$ cat src/rtl/microwave_pkg.sv
// Shared constants for the microwave controller: mode encodings and time range.
package microwave_pkg;

    localparam int unsigned TIME_W  = 14;
    localparam int unsigned MAX_SEC = 5999;

    localparam logic [2:0] MODE_IDLE   = 3'd0;
    localparam logic [2:0] MODE_SET    = 3'd1;
    localparam logic [2:0] MODE_RUN    = 3'd2;
    localparam logic [2:0] MODE_STOP   = 3'd3;
    localparam logic [2:0] MODE_FINISH = 3'd4;

    // Codes above FINISH carry no meaning and behave as IDLE.
    function automatic logic [2:0] norm_mode(input logic [2:0] m);
        return (m > MODE_FINISH) ? MODE_IDLE : m;
    endfunction

endpackage

$ cat src/rtl/microwave_tick_gen.sv
// Sub-second counter: wraps every TICK_CYCLES cycles, flags the last cycle
// of each second (tick) and the first half of each second (half).
module microwave_tick_gen #(
    parameter int unsigned TICK_CYCLES = 100_000_000
) (
    input  logic clk,
    input  logic reset,
    input  logic clear,
    input  logic enable,
    output logic tick_c,
    output logic half_c
);

    localparam int unsigned CNT_W = (TICK_CYCLES > 1) ? $clog2(TICK_CYCLES) : 1;
    localparam logic [CNT_W-1:0] LAST = CNT_W'(TICK_CYCLES - 1);
    localparam logic [CNT_W-1:0] HALF = CNT_W'(TICK_CYCLES / 2);

    logic [CNT_W-1:0] count_q;
    logic [CNT_W-1:0] count_c;
    logic [CNT_W-1:0] count_nxt;

    // Clear acts in the current cycle so the new mode sees phase 0 immediately.
    always_comb begin
        count_c   = clear ? '0 : count_q;
        tick_c    = (count_c == LAST);
        half_c    = (count_c < HALF);
        count_nxt = count_c;
        if (enable) begin
            count_nxt = tick_c ? '0 : count_c + CNT_W'(1);
        end
    end

    always_ff @(posedge clk or posedge reset) begin
        if (reset) begin
            count_q <= '0;
        end else begin
            count_q <= count_nxt;
        end
    end

endmodule

$ cat src/rtl/microwave_timer_ctrl.sv
// Cook-time controller: edits, counts down and displays the remaining time,
// and drives the heater enable and finish beeper from the mode FSM state.
module microwave_timer_ctrl #(
    parameter int unsigned TICK_CYCLES = 100_000_000,
    parameter int unsigned STEP_SEC    = 10,
    parameter int unsigned QUICK_SEC   = 30,
    parameter int unsigned MAX_SEC     = microwave_pkg::MAX_SEC
) (
    input  logic                              clk,
    input  logic                              reset,
    input  logic [2:0]                        mode,
    input  logic                              btnU,
    input  logic                              btnD,
    input  logic                              door,
    output logic [microwave_pkg::TIME_W-1:0]  run_time,
    output logic [6:0]                        disp_min,
    output logic [5:0]                        disp_sec,
    output logic                              heater_on,
    output logic                              beep
);

    import microwave_pkg::*;

    // One spare bit so additions can be compared against the limit before clamping.
    localparam int unsigned CALC_W = TIME_W + 1;
    localparam logic [CALC_W-1:0] STEP_V  = CALC_W'(STEP_SEC);
    localparam logic [CALC_W-1:0] QUICK_V = CALC_W'(QUICK_SEC);
    localparam logic [CALC_W-1:0] MAX_V   = CALC_W'(MAX_SEC);

    logic              btn_u_d;
    logic              btn_d_d;
    logic [2:0]        mode_d;
    logic [2:0]        mode_c;
    logic              press_u_c;
    logic              press_d_c;
    logic              clear_c;
    logic              enable_c;
    logic              tick_c;
    logic              half_c;
    logic [CALC_W-1:0] rt_wide_c;
    logic [CALC_W-1:0] sum_c;
    logic [TIME_W-1:0] run_time_nxt;
    logic              heater_nxt;
    logic              beep_nxt;

    function automatic logic [TIME_W-1:0] clamp_max(input logic [CALC_W-1:0] v);
        return (v > MAX_V) ? TIME_W'(MAX_V) : TIME_W'(v);
    endfunction

    // Mode decode, button edges and sub-second counter control.
    always_comb begin
        mode_c    = norm_mode(mode);
        press_u_c = btnU & ~btn_u_d;
        press_d_c = btnD & ~btn_d_d;
        clear_c   = (mode_c == MODE_IDLE) || (mode_c == MODE_SET) ||
                    ((mode_c == MODE_FINISH) && (mode_d != MODE_FINISH));
        enable_c  = (mode_c == MODE_RUN) || (mode_c == MODE_FINISH);
    end

    microwave_tick_gen #(
        .TICK_CYCLES (TICK_CYCLES)
    ) u_tick_gen (
        .clk    (clk),
        .reset  (reset),
        .clear  (clear_c),
        .enable (enable_c),
        .tick_c (tick_c),
        .half_c (half_c)
    );

    // Remaining-time update and the output decodes that depend on it.
    always_comb begin
        rt_wide_c    = CALC_W'(run_time);
        sum_c        = rt_wide_c;
        run_time_nxt = run_time;
        case (mode_c)
            MODE_SET: begin
                if (press_u_c && !press_d_c) begin
                    sum_c        = rt_wide_c + STEP_V;
                    run_time_nxt = clamp_max(sum_c);
                end else if (press_d_c && !press_u_c) begin
                    run_time_nxt = (rt_wide_c >= STEP_V) ? TIME_W'(rt_wide_c - STEP_V) : '0;
                end
            end
            MODE_RUN: begin
                sum_c        = rt_wide_c - CALC_W'(tick_c && (run_time != '0))
                             + (press_u_c ? QUICK_V : '0);
                run_time_nxt = clamp_max(sum_c);
            end
            MODE_STOP: run_time_nxt = run_time;
            default:   run_time_nxt = '0;
        endcase
        heater_nxt = (mode_c == MODE_RUN) && !door && (run_time_nxt != '0);
        beep_nxt   = (mode_c == MODE_FINISH) && half_c;
    end

    always_ff @(posedge clk or posedge reset) begin
        if (reset) begin
            btn_u_d   <= 1'b0;
            btn_d_d   <= 1'b0;
            mode_d    <= MODE_IDLE;
            run_time  <= '0;
            disp_min  <= '0;
            disp_sec  <= '0;
            heater_on <= 1'b0;
            beep      <= 1'b0;
        end else begin
            btn_u_d   <= btnU;
            btn_d_d   <= btnD;
            mode_d    <= mode_c;
            run_time  <= run_time_nxt;
            disp_min  <= 7'(run_time / TIME_W'(60));
            disp_sec  <= 6'(run_time % TIME_W'(60));
            heater_on <= heater_nxt;
            beep      <= beep_nxt;
        end
    end

endmodule
$ cat config.mk
export PLATFORM = ihp-sg13g2
export DESIGN_NAME = microwave_timer_ctrl
export DESIGN_NICKNAME = d
export VERILOG_FILES = /design/src/rtl/microwave_pkg.sv /design/src/rtl/microwave_tick_gen.sv /design/src/rtl/microwave_timer_ctrl.sv
export SDC_FILE = /design/constraint.sdc
export NUM_CORES = 1
export LEC_CHECK = 0
export ABC_AREA = 1
export BUFFER_PORTS_ARGS = -buffer_cell sg13g2_buf_2
export CAP_MARGIN = 20
export CORE_MARGIN = 25
export CORE_UTILIZATION = 56
export DETAILED_ROUTE_END_ITERATION = 12
export GPL_ROUTABILITY_DRIVEN = 0
export GPL_TIMING_DRIVEN = 0
export PLACE_DENSITY = 0.79
export RECOVER_POWER = 50
export SLEW_MARGIN = 5
export SYNTH_ARGS = -nofsm -noshare
export SYNTH_HDL_FRONTEND = slang
export SYNTH_SLANG_ARGS = --single-unit
$ cat constraint.sdc
create_clock -name clk -period 2.83 [get_ports clk]
set_input_delay 0.1415 -clock clk [delete_from_list [all_inputs] [get_ports clk]]
set_output_delay 0.1415 -clock clk [all_outputs]
set_load 0.01 [all_outputs]
==> results of run 1 <==
final timing paths:
check,slack (ns),from,to,depth (start not counted)
worst max-delay path,-0.58,run_time[10]$_DFF_PP0_,heater_on$_DFF_PP0_,32
worst min-delay path,0.11,mode[2],mode_d[2]$_DFF_PP0_,3
worst max register to register,-0.58,run_time[10]$_DFF_PP0_,heater_on$_DFF_PP0_,32
worst min register to register,0.23,run_time[1]$_DFF_PP0_,disp_sec[1]$_DFF_PP0_,0
max in group asynchronous,2.19,reset,disp_sec[4]$_DFF_PP0_,4
min in group asynchronous,0.23,reset,run_time[8]$_DFF_PP0_,3
power by group:
part	internal [W]	switching [W]	total [W]
clock	0.000429	0.000249	0.000678
sequential	0.00140	0.0000785	0.00148
combinational	0.00153	0.00192	0.00346
kinds of logic after synthesis:
kind of cell	synth area share
DFF	0.357
AOI/OAI and AO/OA	0.139
and+or+nand+nor	0.355
xor gates and xnor gates	0.0624
buffers and inverters	0.0865
cell type report:
cell class              count  area share
repair buffers            248       0.194
multi-input cells         506       0.438
clock inverters             3     0.00144
plain buffers              16      0.0155
clock buffers              17      0.0345
flip-flops and latches     61       0.264
inverters                  99      0.0520
cell usage in the layout (no fill, tap or decap), types with 10 or more instances in the layout:
cell      count
nor3_1       20
buf_2        47
xnor2_1      26
inv_2        12
nand2_1      80
buf_8        26
dfrbpq_1     54
nand4_1      11
xor2_1       10
nor2_1       63
nor2_2       19
o21ai_1      55
buf_1       196
nand2_2      61
inv_1        86
a21oi_1      37
nand3_1      32
nor2b_1      18
layer usage:
| layer | routed length, um | vias up |
|---|---|---|
| Metal1 | - | 2808 |
| Metal2 | 11500 | 2691 |
| Metal3 | 8230 | 580 |
| Metal4 | 4090 | 31 |
| Metal5 | 103 | - |
flip-flops by register name, summed over array words and instances (netlist names):
name / count
run_time: 14
beep: 1
disp_sec: 6
disp_min: 7
btn_u_d: 1
heater_on: 1
btn_d_d: 1
u_tick_gen.count_q: 27
mode_d: 3
stage by stage:
step	power, W	hold WS [ns]	cell area, sq um	setup slack [ns]
after floorplan	0.00307	0.174	8370	-0.202
after global placement	0.00355	0.214	8690	-0.896
after detailed placement	0.00366	0.217	8910	-1.21
after CTS	0.00501	0.0964	10900	-0.350
after global routing	0.00589	0.0930	11300	-0.870
final	0.00561	0.114	11300	-0.577
worst max-delay path: cells and delay by family (launching register included):
family | cells | cell delay, ns
AO/OA/AOI/OAI | 5 | 0.43
XOR/XNOR | 1 | 0.20
buffers and inverters | 6 | 0.47
flip-flops | 1 | 0.19
AND/OR/NAND/NOR | 20 | 1.98
what timing repair did:
action	CTS	global route
gates cloned	0	0
pin swaps	41	48
setup buffers	144	55
hold buffers	6	0
resized for setup	87	62
hold endpoints to repair	5	0
setup endpoints to repair	28	27
==> metrics.md, run 1 <==
| Metric | Value |
|---|---|
| Chip Width | `roughly 170 um` |
| Ant diodes | `0` |
| Type of origin of the critical path | `flip-flop` |
| Maximum VDD drop | `between 8 and 9 mV` |
| Initial Util | `0.588` |
| CTS tree | `done` |
| Vias in the first global route | `approximately 5400` |
| Clock sinks | `between 60 and 70` |
| Num ports | `37` |
| Post-synthesis cell type with the largest combined area | `dfrbpq_1` |
| DR DRC count | `0` |
| GR Util All Layers | `0.104` |
| CTS Buf Count | `17` |
| Maxcap violations | `0` |
| FF+latch count, synth | `61` |
| WS Path Type | `flip-flop to flip-flop` |
| CTS max path bufs | `2` |
| Well Taps | `0` |
| Post-synthesis cell area | `~8400 sq um` |
| Largest net degree at the start of global routing | `17` |
| Worst path required time | `~3.0 ns` |
| Area of the multi-input gates | `4970 sq um` |
| Skew final | `0.00638 ns` |
| Chip height | `~170 um` |
| Busiest grt layer | `Metal2` |
| Data arrival, critical path | `between 3 and 4 ns` |
| Final Hold Viols | `0` |
| Max Slew Vio Count | `0` |
| DIE AREA | `between 20000 and 30000 sq um` |
| Placed cells | `around 750` |
| Core area | `roughly 14000 sq um` |
| Avg Cell Area, Syn | `around 12 sq um` |
| Vias/cell | `6.43` |
| Max-Slew Margin vs Limit | `0.830` |
| Cell Count, Final, Fillers Out | `950` |
| Fmax | `between 200 and 300 MHz` |
| Antenna violations before repair | `0` |
| Fin crit share | `1.20` |
| Global route overflow | `0` |
| Port buffer count | `36` |
| Metal3 usage | `0.131` |
| Pleak | `273 nW` |
| Fillers | `551` |
| Tightest Hold Check Type | `input pin to flip-flop` |
| Syn Inst Count | `687` |
| Metal2 Use GR | `0.281` |
| CP Max Fanout | `8` |
| Antenna Nets Post-Route | `0` |
| NumNets Final | `around 960` |
| Post-Route Utilization | `0.797` |
| CP endpoint kind | `flip-flop` |
| Ys Warns | `1` |
| Drt pass-1 iters | `7` |
| Final worst slack | `-0.577 ns` |
| RSZ-0062 raised after global routing | `yes` |
| First-pass GRT wire length | `between 30 and 40 mm` |
| Clock Latency Late Sink | `between 0.3 and 0.4 ns` |
| Min Tclk post-route | `about 3.4 ns` |
| CTS root buffer | `buf_4` |
| Std cell rows | `31` |
| H-tree depth | `4` |
| Failing checks | `max-fanout violations, negative setup slack` |
| Drt total wl | `roughly 24 mm` |
| DR iter-0 viols | `735` |
| Synth cell types | `31` |
| Final setup violation count | `20` |
| Max stage delay on crit path | `about 0.20 ns` |
| WL per Instance | `between 20 and 30 um` |
| Setup TNS | `-5.81 ns` |
| Synthesis-to-finish area growth | `35.6%` |
| Storage cell area | `roughly 3000 sq um` |
| Max-fanout violation count | `1` |
| Status | `complete, but fails checks` |
| Top-area cell type share of the netlist area | `0.357` |
| Cell with the most instances after synthesis | `nand2_1` |
| Share of post-route cells with drive strength above 1 | `0.221` |
| Hpwl dp | `14.3 mm` |
| Ranking of synthesized cells by area | `dfrbpq_1 (36%), nand2_1 (9.8%), nor2_1 (6.7%), inv_1 (6.2%), o21ai_1 (6.0%)` |
| Post-synth net total | `~700` |
| Register area share after synthesis | `0.357` |
| Least-Margin Pin Slew | `approximately 0.43 ns` |
| Most frequent cells after synthesis | `nand2_1 (113), inv_1 (96), nor2_1 (77)` |
| Crit-path slowest cell | `xor2_1` |
| Via count | `6110` |
| Clk slew on worst S/H paths | `roughly 0.030 ns` |
| GR Metal4 Demand/Resource | `0.0229` |
| PwrDens | `roughly 500 nW/um^2` |
| Post-synth top flop | `dfrbpq_1` |
(Power assumes the default switching activity.)
==> run 2: changes to the inputs <==
--- a/config.mk
+++ b/config.mk
@@ -15,6 +15,7 @@
 export GPL_TIMING_DRIVEN = 0
 export PLACE_DENSITY = 0.79
 export RECOVER_POWER = 50
+export SETUP_SLACK_MARGIN = 0.3
 export SLEW_MARGIN = 5
 export SYNTH_ARGS = -nofsm -noshare
 export SYNTH_HDL_FRONTEND = slang
==> constraint.sdc (replaced) <==
create_clock -name clk -period 2.83 [get_ports clk]
set_input_delay 0.566 -clock clk [delete_from_list [all_inputs] [get_ports clk]]
set_output_delay 0.566 -clock clk [all_outputs]
set_load 0.01 [all_outputs]
==> metrics.md, run 2 (same netlist as run 1, synthesis figures left out) <==
| Metric | Value |
|---|---|
| Global route overflow | `0 (unchanged)` |
| Antenna violations before repair | `0 (unchanged)` |
| Status | `complete, but fails checks (unchanged)` |
| Fin crit share | `1.38 (was 1.20)` |
| DR DRC count | `0 (unchanged)` |
| NumNets Final | `1063 (was 957)` |
| Vias in the first global route | `6164 (was 5352)` |
| Commonest non-fill, non-tap cell in the layout | `buf_1 (unchanged)` |
| Cell Count, Final, Fillers Out | `1056 (was 950)` |
| WS Path Type | `flip-flop to flip-flop (unchanged)` |
| Skew final | `0.00973 ns (was 0.00638 ns)` |
| RSZ-0062 raised after global routing | `yes (unchanged)` |
| CTS max path bufs | `2 (unchanged)` |
| Vias/cell | `6.67 (was 6.43)` |
| Crit-path slowest cell | `nor4_2 (was xor2_1)` |
| Max-fanout violation count | `1 (unchanged)` |
| RR Endpoint | `heater_on$_DFF_PP0_ (unchanged)` |
| Fmax | `256 MHz (was 293 MHz)` |
| Sink of the worst hold path | `disp_sec[1]$_DFF_PP0_ (was mode_d[2]$_DFF_PP0_)` |
| Maxcap violations | `0 (unchanged)` |
| Port buffer count | `36 (unchanged)` |
| First-pass GRT wire length | `42.4 mm (was 35.0 mm)` |
| CP Max Fanout | `6 (was 8)` |
| Type of origin of the critical path | `flip-flop (unchanged)` |
| Reg2Reg Launch Point | `run_time[10]$_DFF_PP0_ (unchanged)` |
| Max reg flops | `27 (unchanged)` |
| GR Util All Layers | `0.127 (was 0.104)` |
| WL per Instance | `29.4 um (was 25.1 um)` |
| Hpwl dp | `14.5 mm (was 14.3 mm)` |
| Data arrival, critical path | `4.12 ns (was 3.62 ns)` |
| Max stage delay on crit path | `0.21 ns (was 0.20 ns)` |
| Final worst slack | `-1.08 ns (was -0.577 ns)` |
| Num ports | `37 (unchanged)` |
| DR iter-0 viols | `838 (was 735)` |
| Well Taps | `0 (unchanged)` |
| CTS tree | `done (unchanged)` |
| Worst path required time | `3.03 ns (was 3.04 ns)` |
| H-tree depth | `4 (unchanged)` |
| Synthesis-to-finish area growth | `48.0% (was 35.6%)` |
| Placed cells | `751 (was 752)` |
| PwrDens | `485 nW/um^2 (was 494 nW/um^2)` |
| Max-Slew Margin vs Limit | `0.801 (was 0.830)` |
| Chip height | `172 um (unchanged)` |
| Largest net degree at the start of global routing | `17 (unchanged)` |
| Drt total wl | `31.0 mm (was 23.9 mm)` |
| Antenna Nets Post-Route | `0 (unchanged)` |
| Clock Latency Late Sink | `0.34 ns (about the same)` |
| Most frequent CP cell | `buf_1` |
| Min Tclk post-route | `3.91 ns (was 3.41 ns)` |
| Maximum VDD drop | `21.6 mV (was 8.00 mV)` |
| Final Hold Viols | `0 (unchanged)` |
| DIE AREA | `29700 sq um (unchanged)` |
| Post-Route Utilization | `0.870 (was 0.797)` |
| Share of post-route cells with drive strength above 1 | `0.259 (was 0.221)` |
| Clock sinks | `61 (unchanged)` |
| Reg-to-reg setup timing slack | `-1.08 ns (was -0.58 ns)` |
| Initial Util | `0.588 (unchanged)` |
| Commonest non-fill, non-tap cells in the layout | `buf_1 (271), inv_1 (79), buf_2 (77) (was buf_1 (196), inv_1 (86), nand2_1 (80))` |
| Core area | `14200 sq um (unchanged)` |
| Failing checks | `max-fanout violations, negative setup slack (unchanged)` |
| CP endpoint kind | `flip-flop (unchanged)` |
| Final setup violation count | `39 (was 20)` |
| Max Slew Vio Count | `0 (unchanged)` |
| CTS root buffer | `buf_4 (unchanged)` |
| Min-delay src | `run_time[1]$_DFF_PP0_ (was mode[2])` |
| Tightest Hold Check Type | `flip-flop to flip-flop (was input pin to flip-flop)` |
| Register with the most flip-flops | `u_tick_gen.count_q (unchanged)` |
| Largest regs | `u_tick_gen.count_q (27), run_time (14), disp_min (7) (unchanged)` |
| Via count | `7042 (was 6110)` |
| Clk slew on worst S/H paths | `0.04 ns (was 0.03 ns)` |
| Hold path cells | `0 (was 3)` |
| Drt pass-1 iters | `5 (was 7)` |
| Least-Margin Pin Slew | `0.499 ns (was 0.426 ns)` |
| CTS Buf Count | `17 (unchanged)` |
| Std cell rows | `31 (unchanged)` |
| Chip Width | `172 um (unchanged)` |
| Total power | `0.00601 W (was 0.00561 W)` |
| Reg2Reg Depth | `42 (was 32)` |
| Pleak | `237 nW (was 273 nW)` |
| Ant diodes | `0 (unchanged)` |
## run 2: changes by cell type in the layout (fill, tap and decap cells not counted), sizes merged
cell / previous run / this run
buf: 275 / 387
dlygate4sd3: 6 / 0
## run 2: worst max path at each step
stage                                 from                    end  slack, ns  depth (start not counted)
detailed placement                 mode[0]    heater_on$_DFF_PP0_      -1.47                         34
global route        run_time[10]$_DFF_PP0_    heater_on$_DFF_PP0_      -1.12                         40
global placement                   mode[0]    heater_on$_DFF_PP0_      -0.85                         33
floorplan           run_time[10]$_DFF_PP0_  disp_sec[2]$_DFF_PP0_      -0.20                         38
CTS                 run_time[10]$_DFF_PP0_  disp_sec[2]$_DFF_PP0_      -0.41                         39
finish              run_time[10]$_DFF_PP0_    heater_on$_DFF_PP0_      -1.08                         42
## run 2: final cells by class
| class | instances | area [sq um] |
|---|---|---|
| buffer | 21 | 230 |
| clock buffer | 17 | 392 |
| inverter | 99 | 631 |
| fill | 427 | 1840 |
| multi-input combinational | 506 | 5090 |
| clock inverter | 3 | 16.3 |
| timing repair buffer | 349 | 3040 |
| sequential | 61 | 2990 |
## run 2: timing repair
action,in CTS,in global routing
hold buffers,0,0
resized for setup,98,69
pin swaps,62,47
setup endpoints to repair,34,40
setup buffers,243,42
## run 2: routing by layer
layer / wire [um] / track usage
Metal2: 13500 / 0.340
Metal3: 10300 / 0.150
Metal4: 6900 / 0.0467
Metal5: 288 / 0
## run 2: worst max-delay path: cells and delay by family, from the launching register on
family	cells	cell delay, ns
and+or+nand+nor	8	0.98
buffers and inverters	31	2.25
AOI/OAI and AO/OA	3	0.33
DFF	1	0.19
## run 2: stage by stage
stage	hold WS, ns	worst slack (ns)	setup TNS [ns]	instance area [sq um]
after floorplan	0.225	-0.200	-1.03	8540
after global placement	0.214	-0.846	-9.06	8870
after detailed placement	0.217	-1.47	-21.78	9070
after CTS	0.225	-0.407	-2.96	11800
after global routing	0.236	-1.12	-24.72	12400
final	0.227	-1.08	-20.32	12400
## run 2: report_power, final
group	switching [W]	total (W)	internal [W]
Combinational	0.00215	0.00383	0.00169
Clock	0.000294	0.000723	0.000429
Sequential	0.0000636	0.00146	0.00139
Total	0.00250	0.00601	0.00351
==> run 3: changes to the inputs <==
--- a/config.mk
+++ b/config.mk
@@ -13,7 +13,7 @@
 export DETAILED_ROUTE_END_ITERATION = 12
 export GPL_ROUTABILITY_DRIVEN = 0
 export GPL_TIMING_DRIVEN = 0
-export PLACE_DENSITY = 0.79
+export PLACE_DENSITY = 0.76
 export RECOVER_POWER = 50
 export SETUP_SLACK_MARGIN = 0.3
 export SLEW_MARGIN = 5
==> metrics.md, run 3 (same netlist as run 1, synthesis figures left out) <==
| Metric | Value |
|---|---|
| Vias in the first global route | `5652 (was 6164)` |
| GR Util All Layers | `0.107 (was 0.127)` |
| Fillers | `519 (was 427)` |
| Std cell rows | `31 (unchanged)` |
| Largest regs | `u_tick_gen.count_q (27), run_time (14), disp_min (7) (unchanged)` |
| Sink of the worst hold path | `disp_sec[1]$_DFF_PP0_ (unchanged)` |
| Ant diodes | `0 (unchanged)` |
| CTS max path bufs | `2 (unchanged)` |
| Max-Slew Margin vs Limit | `0.832 (was 0.801)` |
| Hold path cells | `0 (unchanged)` |
| CP endpoint kind | `flip-flop (unchanged)` |
| Placement Setup Slack | `-1.44 ns (was -1.47 ns)` |
| Max-fanout violation count | `1 (unchanged)` |
| Share of post-route cells with drive strength above 1 | `0.249 (was 0.259)` |
| Final worst slack | `-0.758 ns (was -1.08 ns)` |
| Reg2Reg Depth | `41 (was 42)` |
| NumNets Final | `982 (was 1063)` |
| CTS Buf Count | `17 (unchanged)` |
| Antenna violations before repair | `0 (unchanged)` |
| CTS tree | `done (unchanged)` |
| Fmax | `279 MHz (was 256 MHz)` |
| Drt pass-1 iters | `5 (unchanged)` |
| Largest net degree at the start of global routing | `17 (unchanged)` |
| PwrDens | `492 nW/um^2 (was 485 nW/um^2)` |
| Hpwl dp | `14.4 mm (was 14.5 mm)` |
| H-tree depth | `4 (unchanged)` |
| Fin crit share | `1.27 (was 1.38)` |
| Least-Margin Pin Slew | `0.421 ns (was 0.499 ns)` |
| Drt total wl | `25.2 mm (was 31.0 mm)` |
| Finished Cell Area | `11700 sq um (was 12400 sq um)` |
| Register with the most flip-flops | `u_tick_gen.count_q (unchanged)` |
| Max stage delay on crit path | `0.19 ns (was 0.21 ns)` |
| Most frequent CP cell | `nand2_2 (was buf_1)` |
| Maxcap violations | `0 (unchanged)` |
| Clock sinks | `61 (unchanged)` |
| Worst path required time | `3.04 ns (was 3.03 ns)` |
| Vias/cell | `6.45 (was 6.67)` |
| Via count | `6285 (was 7042)` |
| Global route overflow | `0 (unchanged)` |
| Chip height | `172 um (unchanged)` |
| Post-DP Area | `9070 sq um (unchanged)` |
| Min Tclk post-route | `3.59 ns (was 3.91 ns)` |
| CTS root buffer | `buf_4 (unchanged)` |
| Max reg flops | `27 (unchanged)` |
| DR DRC count | `0 (unchanged)` |
| Status | `complete, but fails checks (unchanged)` |
| Failing checks | `max-fanout violations, negative setup slack (unchanged)` |
| Antenna Nets Post-Route | `0 (unchanged)` |
| Clock Latency Late Sink | `0.33 ns (was 0.34 ns)` |
| Synthesis-to-finish area growth | `39.9% (was 48.0%)` |
| RSZ-0062 raised after global routing | `yes (unchanged)` |
| Core area | `14200 sq um (unchanged)` |
| DR iter-0 viols | `711 (was 838)` |
| WS Path Type | `flip-flop to flip-flop (unchanged)` |
| Chip Width | `172 um (unchanged)` |
| Data arrival, critical path | `3.80 ns (was 4.12 ns)` |
| Storage cell area | `2990 sq um (about the same)` |
| Commonest non-fill, non-tap cells in the layout | `buf_1 (204), inv_1 (83), nand2_1 (81) (was buf_1 (271), inv_1 (79), buf_2 (77))` |
| Well Taps | `0 (unchanged)` |
| Reg2Reg Launch Point | `run_time[10]$_DFF_PP0_ (unchanged)` |
| WL per Instance | `25.9 um (was 29.4 um)` |
| Area of the multi-input gates | `5040 sq um (was 5090 sq um)` |
| Initial Util | `0.588 (unchanged)` |
| Reg-to-reg setup timing slack | `-0.76 ns (was -1.08 ns)` |
| CP Max Fanout | `4 (was 6)` |
| Post-Route Utilization | `0.823 (was 0.870)` |
| Port buffer count | `36 (unchanged)` |
| Num ports | `37 (unchanged)` |
| Max Slew Vio Count | `0 (unchanged)` |
| Min-delay src | `run_time[1]$_DFF_PP0_ (unchanged)` |
| First-pass GRT wire length | `36.4 mm (was 42.4 mm)` |
| Skew final | `0.00779 ns (was 0.00973 ns)` |
| Clk slew on worst S/H paths | `0.03 ns (was 0.04 ns)` |
| Final setup violation count | `35 (was 39)` |
| Type of origin of the critical path | `flip-flop (unchanged)` |
| Crit-path slowest cell | `dfrbpq_2 (was nor4_2)` |
| Tightest Hold Check Type | `flip-flop to flip-flop (unchanged)` |
| DIE AREA | `29700 sq um (unchanged)` |
| RR Endpoint | `disp_min[1]$_DFF_PP0_ (was heater_on$_DFF_PP0_)` |
| Commonest non-fill, non-tap cell in the layout | `buf_1 (unchanged)` |
| Final Hold Viols | `0 (unchanged)` |
| Pleak | `259 nW (was 237 nW)` |
| Maximum VDD drop | `13.6 mV (was 21.6 mV)` |
## run 3: changes by cell type in the layout (fill, tap and decap cells not counted), moves of 2 or more
cell and delta:
a21oi_1 +2, a21oi_2 -2, and2_1 -2, and2_2 +2, buf_1 -67, buf_2 -13
inv_1 +4, inv_2 -4, nand2_1 +5, nand2_2 -5, nor2_1 +4, nor2_2 -4
## run 3: worst max-delay path: cells and delay by family (launching register included)
| kind | cells | cell delay (ns) |
|---|---|---|
| XOR/XNOR | 1 | 0.15 |
| flip-flops | 1 | 0.19 |
| AND/OR/NAND/NOR | 25 | 2.03 |
| buffers and inverters | 14 | 1.00 |
| AO/OA/AOI/OAI | 1 | 0.13 |
## run 3: stage by stage
step | TNS [ns] | hold WS [ns] | cells | total power (W)
floorplan | -1.03 | 0.225 | 687 | 0.00318
global placement | -9.51 | 0.214 | 723 | 0.00367
detailed placement | -20.92 | 0.216 | 751 | 0.00378
CTS | -3.26 | 0.229 | 953 | 0.00517
global route | -18.62 | 0.234 | 975 | 0.00604
finish | -12.42 | 0.227 | 975 | 0.00576
## run 3: what timing repair did
action | CTS | global route
setup endpoints to repair | 33 | 37
pin swaps | 52 | 45
hold buffers | 0 | 0
setup buffers | 182 | 22
gates resized for setup | 87 | 56
## run 3: metal layers
metal   wire [um]  vias to the layer above  GRT usage
Metal2      12300                     2804      0.287
Metal3       8760                      604      0.133
Metal5        138                        -          0
Metal4       4050                       22     0.0284
Metal1          -                     2855          -
## run 3: power breakdown
part	internal, W	switching, W	total [W]
sequential	0.00139	0.0000595	0.00145
clock	0.000428	0.000266	0.000694
combinational	0.00167	0.00194	0.00361
total	0.00349	0.00227	0.00576
## run 3: how the worst max path moves through the flow
stage                                start                     to  slack (ns)  depth (start not counted)
floorplan           run_time[10]$_DFF_PP0_  disp_sec[2]$_DFF_PP0_       -0.20                         38
global placement                   mode[0]    heater_on$_DFF_PP0_       -0.87                         33
detailed placement                 mode[0]    heater_on$_DFF_PP0_       -1.44                         34
CTS                 run_time[10]$_DFF_PP0_  disp_min[1]$_DFF_PP0_       -0.47                         41
global route                       mode[2]    heater_on$_DFF_PP0_       -0.95                         38
finish              run_time[10]$_DFF_PP0_  disp_min[1]$_DFF_PP0_       -0.76                         41
## run 3: cell type report
| class | count | area share |
|---|---|---|
| Multi-Input combinational cell | 506 | 0.430 |
| Sequential cell | 61 | 0.256 |
| Timing Repair Buffer | 268 | 0.206 |
| Clock inverter | 3 | 0.00139 |
| Inverter | 99 | 0.0533 |
| Buffer | 21 | 0.0197 |
| Clock buffer | 17 | 0.0335 |
